--- config.mk ---
export PLATFORM = asap7
export DESIGN_NAME = bus_phase_sequencer
export DESIGN_NICKNAME = d
export VERILOG_FILES = /design/src/rtl/bus_phase_sequencer_pkg.sv /design/src/rtl/bus_phase_sequencer_timer.sv /design/src/rtl/bus_phase_sequencer.sv
export SDC_FILE = /design/constraint.sdc
export NUM_CORES = 1
export LEC_CHECK = 0
export BUFFER_PORTS_ARGS = -buffer_cell BUFx2_ASAP7_75t_R
export CORE_MARGIN = 1
export CORE_UTILIZATION = 41
export CORNER = TC
export CTS_CLUSTER_DIAMETER = 20
export DETAILED_ROUTE_END_ITERATION = 10
export PLACE_DENSITY_LB_ADDON = 0.05
export SLEW_MARGIN = 20
export SYNTH_ARGS = -nofsm -noshare
export SYNTH_HDL_FRONTEND = slang
export SYNTH_SLANG_ARGS = --single-unit
--- constraint.sdc ---
# times in ps, capacitances in fF
create_clock -name CLK -period 280 [get_ports CLK]
set_clock_uncertainty 5 [all_clocks]
set_input_delay 42 -clock CLK [delete_from_list [all_inputs] [get_ports CLK]]
set_output_delay 42 -clock CLK [all_outputs]
set_load 2 [all_outputs]
--- src/rtl/bus_phase_sequencer_pkg.sv ---
`default_nettype none
// ============================================================================
// Module   : bus_phase_sequencer_pkg
// Purpose  : Shared types for the bus phase sequencer. Holds the state
//            encoding, the debug timer width, the registered output bundle
//            and the state-to-output decode helper.
// Ports    : none (package)
// Revision : 1.0 - initial release
// ============================================================================
package bus_phase_sequencer_pkg;

  localparam int TIMER_W = 4;

  typedef enum logic [3:0] {
    ST_RST     = 4'd0,
    ST_FETCH   = 4'd1,
    ST_DECODE  = 4'd2,
    ST_EXECUTE = 4'd3,
    ST_COMMIT  = 4'd4,
    ST_HALT    = 4'd5,
    ST_DBG_RD  = 4'd6,
    ST_DBG_WR  = 4'd7,
    ST_DBG_ACK = 4'd8
  } state_t;

  typedef struct packed {
    logic fetch;
    logic decode;
    logic execute;
    logic commit;
    logic stopped;
    logic debug;
    logic rd;
    logic wr;
    logic ack;
  } outs_t;

  // Every output is a pure function of the machine state, so the same
  // decode serves the output register regardless of where the state is.
  function automatic outs_t decode_outputs(input state_t s);
    outs_t o;
    o = '0;
    case (s)
      ST_FETCH:   o.fetch   = 1'b1;
      ST_DECODE:  o.decode  = 1'b1;
      ST_EXECUTE: o.execute = 1'b1;
      ST_COMMIT:  o.commit  = 1'b1;
      ST_HALT: begin
        o.stopped = 1'b1;
        o.debug   = 1'b1;
      end
      ST_DBG_RD: begin
        o.stopped = 1'b1;
        o.debug   = 1'b1;
        o.rd      = 1'b1;
      end
      ST_DBG_WR: begin
        o.stopped = 1'b1;
        o.debug   = 1'b1;
        o.wr      = 1'b1;
      end
      ST_DBG_ACK: begin
        o.stopped = 1'b1;
        o.debug   = 1'b1;
        o.ack     = 1'b1;
      end
      default: ;
    endcase
    return o;
  endfunction

endpackage
`default_nettype wire

--- src/rtl/bus_phase_sequencer_timer.sv ---
`default_nettype none
// ============================================================================
// Module   : bus_access_timer
// Purpose  : Load / decrement / zero-flag down-counter that times the debug
//            read and write strobes. Saturates at zero, never wraps.
// Ports    : clk        in  clock
//            rst        in  synchronous active-high reset
//            load       in  load load_value (takes priority over dec)
//            load_value in  TIMER_W value to load
//            dec        in  decrement by one while non-zero
//            zero       out counter is zero
// Revision : 1.0 - initial release
// ============================================================================
module bus_access_timer #(
  parameter int TIMER_W = 4
) (
  input  logic               clk,
  input  logic               rst,
  input  logic               load,
  input  logic [TIMER_W-1:0] load_value,
  input  logic               dec,
  output logic               zero
);

  logic [TIMER_W-1:0] r_count;

  always_ff @(posedge clk) begin
    if (rst) begin
      r_count <= '0;
    end else if (load) begin
      r_count <= load_value;
    end else if (dec && (r_count != '0)) begin
      r_count <= r_count - 1'b1;
    end
  end

  assign zero = (r_count == '0);

endmodule
`default_nettype wire

--- src/rtl/bus_phase_sequencer.sv ---
`default_nettype none
// ============================================================================
// Module   : bus_phase_sequencer
// Purpose  : Master machine-cycle sequencer. Generates one-hot FETCH, DECODE,
//            EXECUTE, COMMIT phases, stretches EXECUTE for memory waits,
//            halts at an instruction boundary on debug request and, while
//            halted, grants the bus to the debug port for timed accesses.
// Ports    : CLK          in  clock, all state changes on rising edge
//            RESET        in  synchronous active-high reset
//            MEM_WAIT     in  memory not ready (EXECUTE only)
//            DEBUG_STOP   in  halt request level (COMMIT and HALT)
//            DEBUG_STEP   in  single-step pulse (HALT only)
//            DEBUG_RD_REQ in  debug read request level
//            DEBUG_WR_REQ in  debug write request level
//            FETCH/DECODE/EXECUTE/COMMIT out one-hot phase strobes
//            STOPPED      out halted at instruction boundary
//            DEBUG_DEBUG  out bus owned by debug port
//            DEBUG_RD     out debug read strobe
//            DEBUG_WR     out debug write strobe
//            DEBUG_ACK    out one-cycle debug access completion
// Params   : DBG_ACCESS_CYCLES strobe length per debug access, 1..15
// Revision : 1.0 - initial release
// ============================================================================
module bus_phase_sequencer #(
  parameter int DBG_ACCESS_CYCLES = 2
) (
  input  logic CLK,
  input  logic RESET,
  input  logic MEM_WAIT,
  input  logic DEBUG_STOP,
  input  logic DEBUG_STEP,
  input  logic DEBUG_RD_REQ,
  input  logic DEBUG_WR_REQ,
  output logic FETCH,
  output logic DECODE,
  output logic EXECUTE,
  output logic COMMIT,
  output logic STOPPED,
  output logic DEBUG_DEBUG,
  output logic DEBUG_RD,
  output logic DEBUG_WR,
  output logic DEBUG_ACK
);

  import bus_phase_sequencer_pkg::*;

  localparam logic [TIMER_W-1:0] c_load_value = TIMER_W'(DBG_ACCESS_CYCLES - 1);

  state_t r_state;
  state_t w_state_next;
  outs_t  r_outs;
  logic   r_step_pending;
  logic   w_load;
  logic   w_step_set;
  logic   w_step_clr;
  logic   w_timer_zero;
  logic   w_in_access;

  assign w_in_access = (r_state == ST_DBG_RD) || (r_state == ST_DBG_WR);

  bus_access_timer #(
    .TIMER_W (TIMER_W)
  ) u_timer (
    .clk        (CLK),
    .rst        (RESET),
    .load       (w_load),
    .load_value (c_load_value),
    .dec        (w_in_access),
    .zero       (w_timer_zero)
  );

  always_ff @(posedge CLK) begin
    if (RESET) begin
      r_state        <= ST_RST;
      r_step_pending <= 1'b0;
      r_outs         <= '0;
    end else begin
      r_state <= w_state_next;
      // Outputs are decoded from the next state so they line up with the
      // state register while still coming straight out of flops.
      r_outs  <= decode_outputs(w_state_next);
      if (w_step_set) begin
        r_step_pending <= 1'b1;
      end else if (w_step_clr) begin
        r_step_pending <= 1'b0;
      end
    end
  end

  always_comb begin
    w_state_next = r_state;
    w_load       = 1'b0;
    w_step_set   = 1'b0;
    w_step_clr   = 1'b0;
    case (r_state)
      ST_RST:     w_state_next = ST_FETCH;
      ST_FETCH:   w_state_next = ST_DECODE;
      ST_DECODE:  w_state_next = ST_EXECUTE;
      ST_EXECUTE: begin
        if (!MEM_WAIT) begin
          w_state_next = ST_COMMIT;
        end
      end
      ST_COMMIT: begin
        // A pending step always ends here, so clearing unconditionally is
        // equivalent to clearing on the halt branch only.
        w_step_clr = 1'b1;
        if (DEBUG_STOP || r_step_pending) begin
          w_state_next = ST_HALT;
        end else begin
          w_state_next = ST_FETCH;
        end
      end
      ST_HALT: begin
        if (DEBUG_RD_REQ) begin
          w_state_next = ST_DBG_RD;
          w_load       = 1'b1;
        end else if (DEBUG_WR_REQ) begin
          w_state_next = ST_DBG_WR;
          w_load       = 1'b1;
        end else if (DEBUG_STEP) begin
          w_state_next = ST_FETCH;
          w_step_set   = 1'b1;
        end else if (!DEBUG_STOP) begin
          w_state_next = ST_FETCH;
        end
      end
      ST_DBG_RD, ST_DBG_WR: begin
        if (w_timer_zero) begin
          w_state_next = ST_DBG_ACK;
        end
      end
      ST_DBG_ACK: w_state_next = ST_HALT;
      default:    w_state_next = ST_RST;
    endcase
  end

  assign FETCH       = r_outs.fetch;
  assign DECODE      = r_outs.decode;
  assign EXECUTE     = r_outs.execute;
  assign COMMIT      = r_outs.commit;
  assign STOPPED     = r_outs.stopped;
  assign DEBUG_DEBUG = r_outs.debug;
  assign DEBUG_RD    = r_outs.rd;
  assign DEBUG_WR    = r_outs.wr;
  assign DEBUG_ACK   = r_outs.ack;

endmodule
`default_nettype wire

==> results.toml, run 1 <==
[global_routing]
grt_overflow = 0
grt_max_degree = 10
grtUsageTotal_pct = 5.262
grt_pass1_wl_um = 346
grt_pass1_vias = 852

[yosys]
synthSimpleGateAreaFrac_pct = 32.83
synth_compound_area_share_pct = 11.53
synth_xor_area_share_pct = 1.378
syn_nets = 98
synth-main-ff-cell = "DFFHQNx1"
async_flop_share_pct = 0
synth-seq-cells = 16
synth_comb_area_leader = "simple AND/OR/NAND/NOR gates"
synth_cell_types = 29
ys_seq_area_share_pct = 40.10
netlist.area_leader.share_pct = 40.10
yosys.area.top_type = "DFFHQNx1"
synthAdderAreaFrac_pct = 1.253
synth_cells = 91
avgSynthCellArea_um2 = 0.1279
netlist_top_cells_area = "DFFHQNx1, INVx1, NOR2x1"
yosys_warnings = 1
netlist_area_um2 = 11.64

[sta]
tns_ps = 0
setup_viol = 0
timing.slew.headroom_pct = 75.72
grt_setup_unrepaired = "false"
period_share_pct = 96.27
hold_viol = 0
drv_slew = 0
max_freq_mhz = 3710
period_needed_ps = 269.6
worst_pin_slew_ps = 77.69

[drt]
via_count = 834
wl_per_cell_um = 1.311
drc = 0
drt-initial-drc-count = 11
via_per_inst = 5.523
dr.pass1.iters = 2
wirelength_um = 198
ant_nets = 0

[clock_tree]
numCtsBuffers = 3
cts.sinks = 16
cts_tree = "done"
cts-hold-fix-buffers = 0
cts_buffer_depth = 2
clk_pin_slew_ps = 30
worstSkewPairLatency_ps = 45
cts_setup_buffers = 0
cts-htree-levels = 1
ctsResizeCount = 0
cts-root-buf = "BUFx2"

[hold_path]
hp-class = "input pin to register"
hold_end = "u_timer.r_count[0]$_SDFFE_PP0P_"
min_from = "RESET"
min_delay_path_depth = 2

[floorplanning]
num_rows = 19
start_util_pct = 42.86
dieArea_um2 = 53.68
io_pins = 16
die_w_um = 7.327
core-area_um2 = 27.15
die_y_um = 7.327

[worst_setup_path]
crit_path_max_incr_delay_ps = 87
path_cells = "INVx8 -> OR4x1 -> NOR2x1 -> AO221x1 -> AND5x1"
crit_path_max_fanout = 6
crit_type = "register to register"
r2r_cells = 5
regToRegStartpoint = "DEBUG_ACK$_SDFF_PP0_"
cp_slowest_cell = "DFFHQNx1"
r2r_end = "FETCH$_SDFF_PP0_"
crit_buf_inv = 1
startpoint = "DEBUG_ACK$_SDFF_PP0_"
arrival_ps = 297
critPathRequiredTime_ps = 307
rrSetupSlack_ps = 10
path_delay_family = "simple AND/OR/NAND/NOR gates"
critPathLaunchType = "register"
critical_path.endpoint_type = "register"

[run_status]
outcome = "finished, final reports clean"

[layout]
final_util_pct = 52.90
postLayoutCellArea_um2 = 14.36
num_antenna_cells = 0
drive_gt1_share_pct = 40.71
syn_to_final_growth_pct = 23.43
final_cell_mix = "BUFx2, DFFHQNx1, INVx1, BUFx3, NOR2x1"
final_nets = 121
final_common_cell = "BUFx2"

[power]
seqPwrFrac_pct = 54.4
power_switching_uw = 35.68
finalPower_uw = 134.5
sw_frac_of_total_pct = 26.52
peakVddDrop_mv = 3.022
comb_power_share_pct = 15.9
p_per_area_nw_per_um2 = 9369
clock_power_share_pct = 29.6
internal_power_uw = 98.85
power.leakage_uw = 0.01376

[placement]
port_buffers = 15
routabilityCongestion = 0.4741
dpl_cell_area_um2 = 14.03
dp.final_hpwl_um = 160.5

[job]
cap_violations = 0
## power by group through the flow
stage | logic (µW) | registers (µW) | clock network [µW]
floorplan | 17.3 | 74.5 | 0
finish | 21.5 | 73.2 | 39.9
detailed placement | 21.5 | 76.2 | 0
CTS | 21.5 | 73.2 | 40.8
global placement | 21.7 | 76.2 | 0
global route | 22.5 | 73.4 | 42.8
## cells in the mapped netlist (2+ instances only)
library cell	count
DFFHQNx1	16
INVx1	16
NOR2x1	7
AND2x2	6
AND3x1	5
AND5x1	4
BUFx2	3
NAND2x1	3
OR3x1	3
OR4x1	3
AND3x2	2
AND4x1	2
AO21x1	2
BUFx3	2
OA211x2	2
OA21x2	2
## area by class of cell
| class | count | area (µm²) |
|---|---|---|
| Inverter | 17 | 0.8456 |
| Multi-Input combinational cell | 52 | 5.468 |
| Clock buffer | 4 | 0.3353 |
| Sequential cell | 16 | 4.666 |
| Fill cell | 150 | 12.79 |
| Timing Repair Buffer | 24 | 1.939 |
| Tap cell | 38 | 1.108 |
## per-stage QoR
stage               cells  hold slack (ps)  worst slack (ps)
floorplan              91            51.65             21.93
global placement      147            54.58             15.47
detailed placement    147            53.50             12.84
CTS                   151            9.613             11.74
global route          151            9.400             3.004
finish                151            10.36             10.43
## worst max-delay path by stage
stage                                endpoint  slack, ps  cells past startpoint
after floorplan           DEBUG_RD$_SDFF_PP0_         22                      6
after global placement       FETCH$_SDFF_PP0_         15                      5
after detailed placement     FETCH$_SDFF_PP0_         13                      5
after CTS                    FETCH$_SDFF_PP0_         12                      5
after global routing         FETCH$_SDFF_PP0_          3                      5
final                        FETCH$_SDFF_PP0_         10                      5
## sequential cells by signal, summed over array words and instances (netlist names)
| name | count |
|---|---|
| u_timer.r_count | 4 |
| DECODE | 1 |
| FETCH | 1 |
| DEBUG_RD | 1 |
| DEBUG_WR | 1 |
| r_state | 3 |
| STOPPED | 1 |
| DEBUG_ACK | 1 |
| r_step_pending | 1 |
| EXECUTE | 1 |
| COMMIT | 1 |
## logic make-up after synthesis
logic type	Yosys count
and+or+nand+nor	39
buffers and inverters	23
DFF	16
AOI/OAI and AO/OA	11
xor gates and xnor gates	1
adders and majority gates	1
## routing by layer
metal	wire [µm]	share of wire, %	GRT usage (%)	vias to the layer above
M1	-	-	-	352
M2	77	39	10.35	441
M3	96	48	10.41	27
M4	12	6.1	2.174	14
M5	11	5.6	2.963	0
M6	0	0	0	0
M7	0	0	0	-
## worst register-to-register path: stages (launching register included)
cell and delay (ps):
DFFHQNx1 87, INVx8 15, OR4x1 54, NOR2x1 22
AO221x1 30, AND5x1 43
(Power assumes the default switching activity.)
==> run 2: changes to the inputs <==
--- a/config.mk
+++ b/config.mk
@@ -5,13 +5,16 @@
 export SDC_FILE = /design/constraint.sdc
 export NUM_CORES = 1
 export LEC_CHECK = 0
+export ABC_AREA = 1
 export BUFFER_PORTS_ARGS = -buffer_cell BUFx2_ASAP7_75t_R
 export CORE_MARGIN = 1
 export CORE_UTILIZATION = 41
 export CORNER = TC
 export CTS_CLUSTER_DIAMETER = 20
+export CTS_CLUSTER_SIZE = 10
 export DETAILED_ROUTE_END_ITERATION = 10
 export PLACE_DENSITY_LB_ADDON = 0.05
+export SETUP_SLACK_MARGIN = 40.0
 export SLEW_MARGIN = 20
 export SYNTH_ARGS = -nofsm -noshare
 export SYNTH_HDL_FRONTEND = slang
==> run 2 against run 1 <==
  * Non-clock buffer count shrank 3
  * First-iteration DRC count down 100%
  * Critical endpoint is now DEBUG_RD$_SDFF_PP0_
  * Die area rose by 8.0%
  * Flip-flop and latch count stayed put
  * Clock power hardly changed
  * Critical path type unchanged
  * Utilization is 0.061 points higher
  * Hold slack got worse by 6.1 ps
  * Area after synthesis grew 11%
  * Clock-buffer cell count is the same
  * Cell count rose by 14%
  * Register-to-register slack improved by 29 ps
==> results.toml, run 2 <==
[run_status]
outcome = "finished, final reports clean"

[floorplanning]
dieArea_um2 = 58.00
die_w_um = 7.616
die_y_um = 7.616
io_pins = 16
core-area_um2 = 30.03
start_util_pct = 43.06
num_rows = 20

[yosys]
synth_compound_area_share_pct = 14.21
synth_xor_area_share_pct = 0
synth_cells = 109
synth_most_common_cell = "INVx1"
avgSynthCellArea_um2 = 0.1186
netlist.area_leader.share_pct = 36.08
yosys.area.top_type = "DFFHQNx1"
synth-seq-cells = 16
synthSimpleGateAreaFrac_pct = 40.47
synth_cell_types = 21
ys_seq_area_share_pct = 36.08
synthAdderAreaFrac_pct = 0
yosys_warnings = 1
syn_nets = 116
netlist_area_um2 = 12.93
synth-main-ff-cell = "DFFHQNx1"
ys_top_cells_by_count = "INVx1, NAND2x1, DFFHQNx1"
netlist_top_cells_area = "DFFHQNx1, NAND2x1, NOR2x1"
synth_comb_area_leader = "simple AND/OR/NAND/NOR gates"
async_flop_share_pct = 0

[placement]
routabilityCongestion = 0.4768
port_buffers = 15
dp.final_hpwl_um = 160.9
dpl_cell_area_um2 = 15.12

[worst_setup_path]
arrival_ps = 265
critPathRequiredTime_ps = 305
regToRegStartpoint = "r_state[2]$_SDFF_PP0_"
crit_type = "register to register"
critical_path.endpoint_type = "register"
crit_path_max_fanout = 5
startpoint = "r_state[2]$_SDFF_PP0_"
critPathLaunchType = "register"

[clock_tree]
worstSkewPairLatency_ps = 44
cts_buffer_depth = 2
clk_pin_slew_ps = 30
cts-hold-fix-buffers = 0
cts_tree = "done"
cts.sinks = 16
cts-root-buf = "BUFx2"
numCtsBuffers = 3
cts-htree-levels = 1

[global_routing]
top_usage_layer = "M3"
grt_overflow = 0
grtUsagem2_pct = 8.737
grt.m3_usage_pct = 8.900
grt_pass1_wl_um = 320
grtUsageTotal_pct = 4.268
grt_pass1_vias = 789
grt_max_degree = 10
grt_util_m4_pct = 1.413

[layout]
drive_gt1_share_pct = 32.58
syn_to_final_growth_pct = 23.00
postLayoutCellArea_um2 = 15.91
final_nets = 140
fill_cells = 167
regMostFlops = "u_timer.r_count"
largest_registers = "u_timer.r_count x4, r_state x3"
final_common_cell = "INVx1"
largest_reg_flops = 4
num_antenna_cells = 0
final_cell_mix = "INVx1, BUFx2, NAND2x1, DFFHQNx1, NOR2x1"

[power]
power.leakage_uw = 0.01423
internal_power_uw = 100.4
peakVddDrop_mv = 5.429
clock_power_share_pct = 27.5
comb_power_share_pct = 20.8
sw_frac_of_total_pct = 30.14
power_switching_uw = 43.32
seqPwrFrac_pct = 51.7
p_per_area_nw_per_um2 = 9037

[hold_path]
hp-class = "input pin to register"
min_from = "RESET"

[drt]
via_per_inst = 4.953
wl_per_cell_um = 1.145
wirelength_um = 197
dr.pass1.iters = 1
via_count = 852
drt-initial-drc-count = 0
drc = 0
ant_nets = 0

[sta]
period_share_pct = 85.77
period_needed_ps = 240.2
max_freq_mhz = 4164
tns_ps = 0
timing.slew.headroom_pct = 76.04
setup_viol = 0
drv_slew = 0
worst_pin_slew_ps = 76.66
hold_viol = 0
grt_setup_unrepaired = "true"

[job]
cap_violations = 0
[run 2: cell types whose count changed after synthesis, moves of 3 or more]
cell / change
OR4x1: -3
OAI21x1: +4
AND5x1: -3
INVx1: +6
NOR3x1: +3
NAND2x1: +14
AND2x2: -3
OA21x2: +4
NAND2x2: +3
AOI21x1: +3
NOR2x1: +8
[run 2: timing repair]
| item | 4_1_cts | 5_1_grt |
|---|---|---|
| resized for setup | 1 | 0 |
| pin swaps | 0 | 3 |
| setup buffers | 2 | 3 |
| setup endpoints to repair | 9 | 7 |
| gates cloned | 0 | 0 |
[run 2: worst paths after layout]
kind                            slack [ps]               endpoint  cells past startpoint
worst max-delay path                    40    DEBUG_RD$_SDFF_PP0_                      8
worst min-delay path                     4  r_state[1]$_SDFF_PP0_                      2
worst max register to register          40    DEBUG_RD$_SDFF_PP0_                      8
worst min register to register          52   DEBUG_ACK$_SDFF_PP0_                      1
[run 2: power by group through the flow]
stage	clock (µW)	sequential, µW	combinational (µW)
floorplan	0	76.2	24.3
global placement	0	77.2	29.3
detailed placement	0	77.3	29.2
CTS	40.4	74.3	29.6
global route	42.2	74.5	31.3
finish	39.6	74.3	29.9
[run 2: critical path, stage by stage, from the launching register on]
cell	delay [ps]
DFFHQNx1	67
INVx3	12
NAND2x2	18
NOR2x2	20
OAI21x1	26
NOR2x1	34
INVx1	17
NAND2x1	12
NOR3x1	13
[run 2: layout make-up]
cell class	count	area [µm²]	share of cell area [%]
Clock buffer	4	0.3353	2.108
Inverter	23	1.035	6.508
Multi-Input combinational cell	68	7.071	44.45
Sequential cell	16	4.680	29.42
Tap cell	40	1.166	7.333
Timing Repair Buffer	21	1.618	10.17
[run 2: metal layers]
| metal | up-vias | wire length [µm] |
|---|---|---|
| M3 | 30 | 93 |
| M2 | 434 | 89 |
| M7 | - | 0 |
| M5 | 0 | 6 |
| M6 | 0 | 0 |
| M1 | 378 | - |
| M4 | 10 | 8 |
[run 2: kinds of logic after synthesis]
logic type	count (synthesis)
AOI/OAI and AO/OA	16
buffers and inverters	25
and+or+nand+nor	52
DFF	16
[run 2: stage by stage]
| stage | hold WS (ps) | power (µW) | cells | utilization (%) | worst slack [ps] |
|---|---|---|---|---|---|
| after global placement | 51.82 | 106.5 | 163 | 50.34 | 21.78 |
| after global routing | 2.557 | 148.0 | 172 | 52.96 | 29.00 |
| final | 4.227 | 143.8 | 172 | 52.96 | 39.84 |
| after CTS | 2.978 | 144.3 | 169 | 52.09 | 36.70 |
| after detailed placement | 52.51 | 106.4 | 163 | 50.34 | 22.02 |
| after floorplan | 34.41 | 100.5 | 109 | - | 42.03 |
==> run 3: changes to the inputs <==
--- a/config.mk
+++ b/config.mk
@@ -5,8 +5,9 @@
 export SDC_FILE = /design/constraint.sdc
 export NUM_CORES = 1
 export LEC_CHECK = 0
-export ABC_AREA = 1
+export ABC_AREA = 0
 export BUFFER_PORTS_ARGS = -buffer_cell BUFx2_ASAP7_75t_R
+export CORE_ASPECT_RATIO = 1.25
 export CORE_MARGIN = 1
 export CORE_UTILIZATION = 41
 export CORNER = TC
@@ -18,4 +19,6 @@
 export SLEW_MARGIN = 20
 export SYNTH_ARGS = -nofsm -noshare
 export SYNTH_HDL_FRONTEND = slang
+export SYNTH_HIERARCHICAL = 1
+export SYNTH_MINIMUM_KEEP_SIZE = 0
 export SYNTH_SLANG_ARGS = --single-unit
==> run 3 against run 2 <==
  * Via count rose by 16%
  * Utilization rose by 3.1 points
  * Maximum frequency fell by 4.0%
  * Area after synthesis fell by 2.9%
  * Largest power group unchanged
==> results.toml, run 3 <==
[run_status]
outcome = "finished, final reports clean"

[global_routing]
grt_max_degree = 11
grt_pass1_vias = 958
grt_util_m4_pct = 1.793
grt_overflow = 0
top_usage_layer = "M2"
grt.m3_usage_pct = 10.68
grtUsageTotal_pct = 5.335
grtUsagem2_pct = 11.10
grt_pass1_wl_um = 393

[layout]
final_nets = 143
regMostFlops = "u_timer/r_count"
largest_reg_flops = 4
syn_to_final_growth_pct = 30.32
num_antenna_cells = 0
largest_registers = "u_timer/r_count x4, r_state x3"
drive_gt1_share_pct = 43.28
final_common_cell = "BUFx2"
final_cell_mix = "BUFx2, INVx1, DFFHQNx1, BUFx3"

[drt]
via_count = 991
wirelength_um = 234
wl_per_cell_um = 1.315
ant_nets = 0
via_per_inst = 5.567
wl_m3_um = 117
drt-initial-drc-count = 38
drc = 0
dr.pass1.iters = 3
wl_m4_um = 19
wl_m2_um = 85

[yosys]
yosys.area.top_type = "DFFHQNx1"
avgSynthCellArea_um2 = 0.1207
synth-main-ff-cell = "DFFHQNx1"
ys_seq_area_share_pct = 37.17
netlist.area_leader.share_pct = 37.17
netlist_top_cells_area = "DFFHQNx1, INVx1, OA21x2"
async_flop_share_pct = 0
synth-seq-cells = 16
yosys_warnings = 33
synth_cell_types = 29
synth_most_common_cell = "INVx1"
netlist_area_um2 = 12.55
ys_top_cells_by_count = "INVx1, DFFHQNx1, AND3x1, NOR2x1, OA21x2"
synth_cells = 104

[hold_path]
hold_end = "r_state[1]$_SDFF_PP0_"
min_delay_path_depth = 2
min_from = "RESET"
hp-class = "input pin to register"

[worst_setup_path]
cp_slowest_cell = "DFFHQNx1"
regToRegStartpoint = "DEBUG_ACK$_SDFF_PP0_"
crit_path_max_incr_delay_ps = 70
critical_path.most_common_cell = "OA211x2"
critPathLaunchType = "register"
crit_buf_inv = 1
crit_type = "register to register"
rrSetupSlack_ps = 30
r2r_end = "FETCH$_SDFF_PP0_"
r2r_cells = 5
path_cells = "INVx5 -> OR5x1 -> OA211x2 -> OA211x2 -> AND5x2"
crit_path_max_fanout = 3
critical_path.endpoint_type = "register"
arrival_ps = 287
critPathRequiredTime_ps = 317
path_delay_family = "compound AO/OA/AOI/OAI gates"

[floorplanning]
start_util_pct = 43.01
die_y_um = 8.186
dieArea_um2 = 56.88
core-area_um2 = 29.19
num_rows = 22
io_pins = 16
die_w_um = 6.949

[clock_tree]
cts_buffer_depth = 2
cts_tree = "done"
cts.sinks = 16
cts-root-buf = "BUFx2"
cts-htree-levels = 1
worstSkewPairLatency_ps = 43
numCtsBuffers = 3
clk_pin_slew_ps = 27

[sta]
holdWs_ps = 18.83
period_share_pct = 89.34
grt_setup_unrepaired = "true"
hold_viol = 0
timing.slew.headroom_pct = 82.97
period_needed_ps = 250.2
tns_ps = 0
drv_slew = 0
setup_viol = 0
worst_pin_slew_ps = 54.49
max_freq_mhz = 3997

[placement]
routabilityCongestion = 0.4650
dp.final_hpwl_um = 179.4
port_buffers = 15

[power]
power.leakage_uw = 0.01599
peakVddDrop_mv = 4.783
p_per_area_nw_per_um2 = 8494

[job]
cap_violations = 0
## run 3: changes by cell type after synthesis, sizes merged, moves of 2 or more
cell | before | now
AOI21 | 4 | 1
OA211 | 0 | 4
BUF | 2 | 5
NOR3 | 3 | 0
AO221 | 0 | 2
OR4 | 0 | 2
NOR2 | 18 | 6
NAND2 | 20 | 5
OR5 | 0 | 2
AO21 | 0 | 3
OR3 | 1 | 5
AND3 | 3 | 7
## run 3: metrics by stage
| step | total power (µW) | utilization, % | setup slack [ps] | instances | area, µm² |
|---|---|---|---|---|---|
| floorplan | 100.5 | - | 22.39 | 106 | 12.76 |
| global placement | 108.0 | 52.20 | 26.21 | 167 | 15.24 |
| detailed placement | 107.8 | 52.20 | 26.58 | 167 | 15.24 |
| CTS | 138.0 | 54.20 | 24.96 | 174 | 15.82 |
| global route | 142.8 | 56.04 | 24.60 | 178 | 16.36 |
| finish | 139.0 | 56.04 | 29.84 | 178 | 16.36 |
## run 3: what timing repair did
| item | CTS | global route |
|---|---|---|
| endpoints found under the hold margin | 0 | 0 |
| pin swaps | 2 | 7 |
| resized for setup | 1 | 6 |
| hold buffers | 0 | 0 |
| setup buffers | 4 | 4 |
| setup endpoints to repair | 4 | 4 |
## run 3: power breakdown
| group | switching (µW) | total (µW) | internal, µW |
|---|---|---|---|
| Clock | 20.4 | 31.5 | 11.2 |
| Sequential | 2.57 | 75.1 | 72.5 |
| Combinational | 16.4 | 32.4 | 16.0 |
## run 3: cell families after synthesis
kind of cell	count (synthesis)	synth area share, %
flip-flops	16	37.17
AO/OA/AOI/OAI	24	22.30
AND/OR/NAND/NOR	35	28.22
other	2	0.6969
buffers and inverters	27	11.61
## run 3: worst max path at each step
stage                                         start                    end  slack [ps]  cells after the start
finish                         DEBUG_ACK$_SDFF_PP0_       FETCH$_SDFF_PP0_          30                      5
detailed placement                     DEBUG_RD_REQ  r_state[2]$_SDFF_PP0_          27                      6
global route                  r_state[1]$_SDFF_PP0_       FETCH$_SDFF_PP0_          25                      6
CTS                            DEBUG_ACK$_SDFF_PP0_       FETCH$_SDFF_PP0_          25                      5
global placement                       DEBUG_RD_REQ  r_state[2]$_SDFF_PP0_          26                      6
floorplan           u_timer/r_count[2]$_SDFFE_PP0P_  r_state[2]$_SDFF_PP0_          22                      5
## run 3: layout make-up
cell class,count,area [µm²]
fill,159,12.83
tap,44,1.283
clock buffer,3,0.2187
multi-input combinational,59,6.459
tie,4,0.1750
sequential,16,4.680
timing repair buffer,30,2.435
inverter,22,1.108
## run 3: metal layers
layer / part of all wire, % / vias to the layer above
M6: 0 / 0
M1: - / 407
M5: 5.1 / 0
M3: 50 / 54
M4: 8.1 / 12
M2: 36 / 518
M7: 0 / -
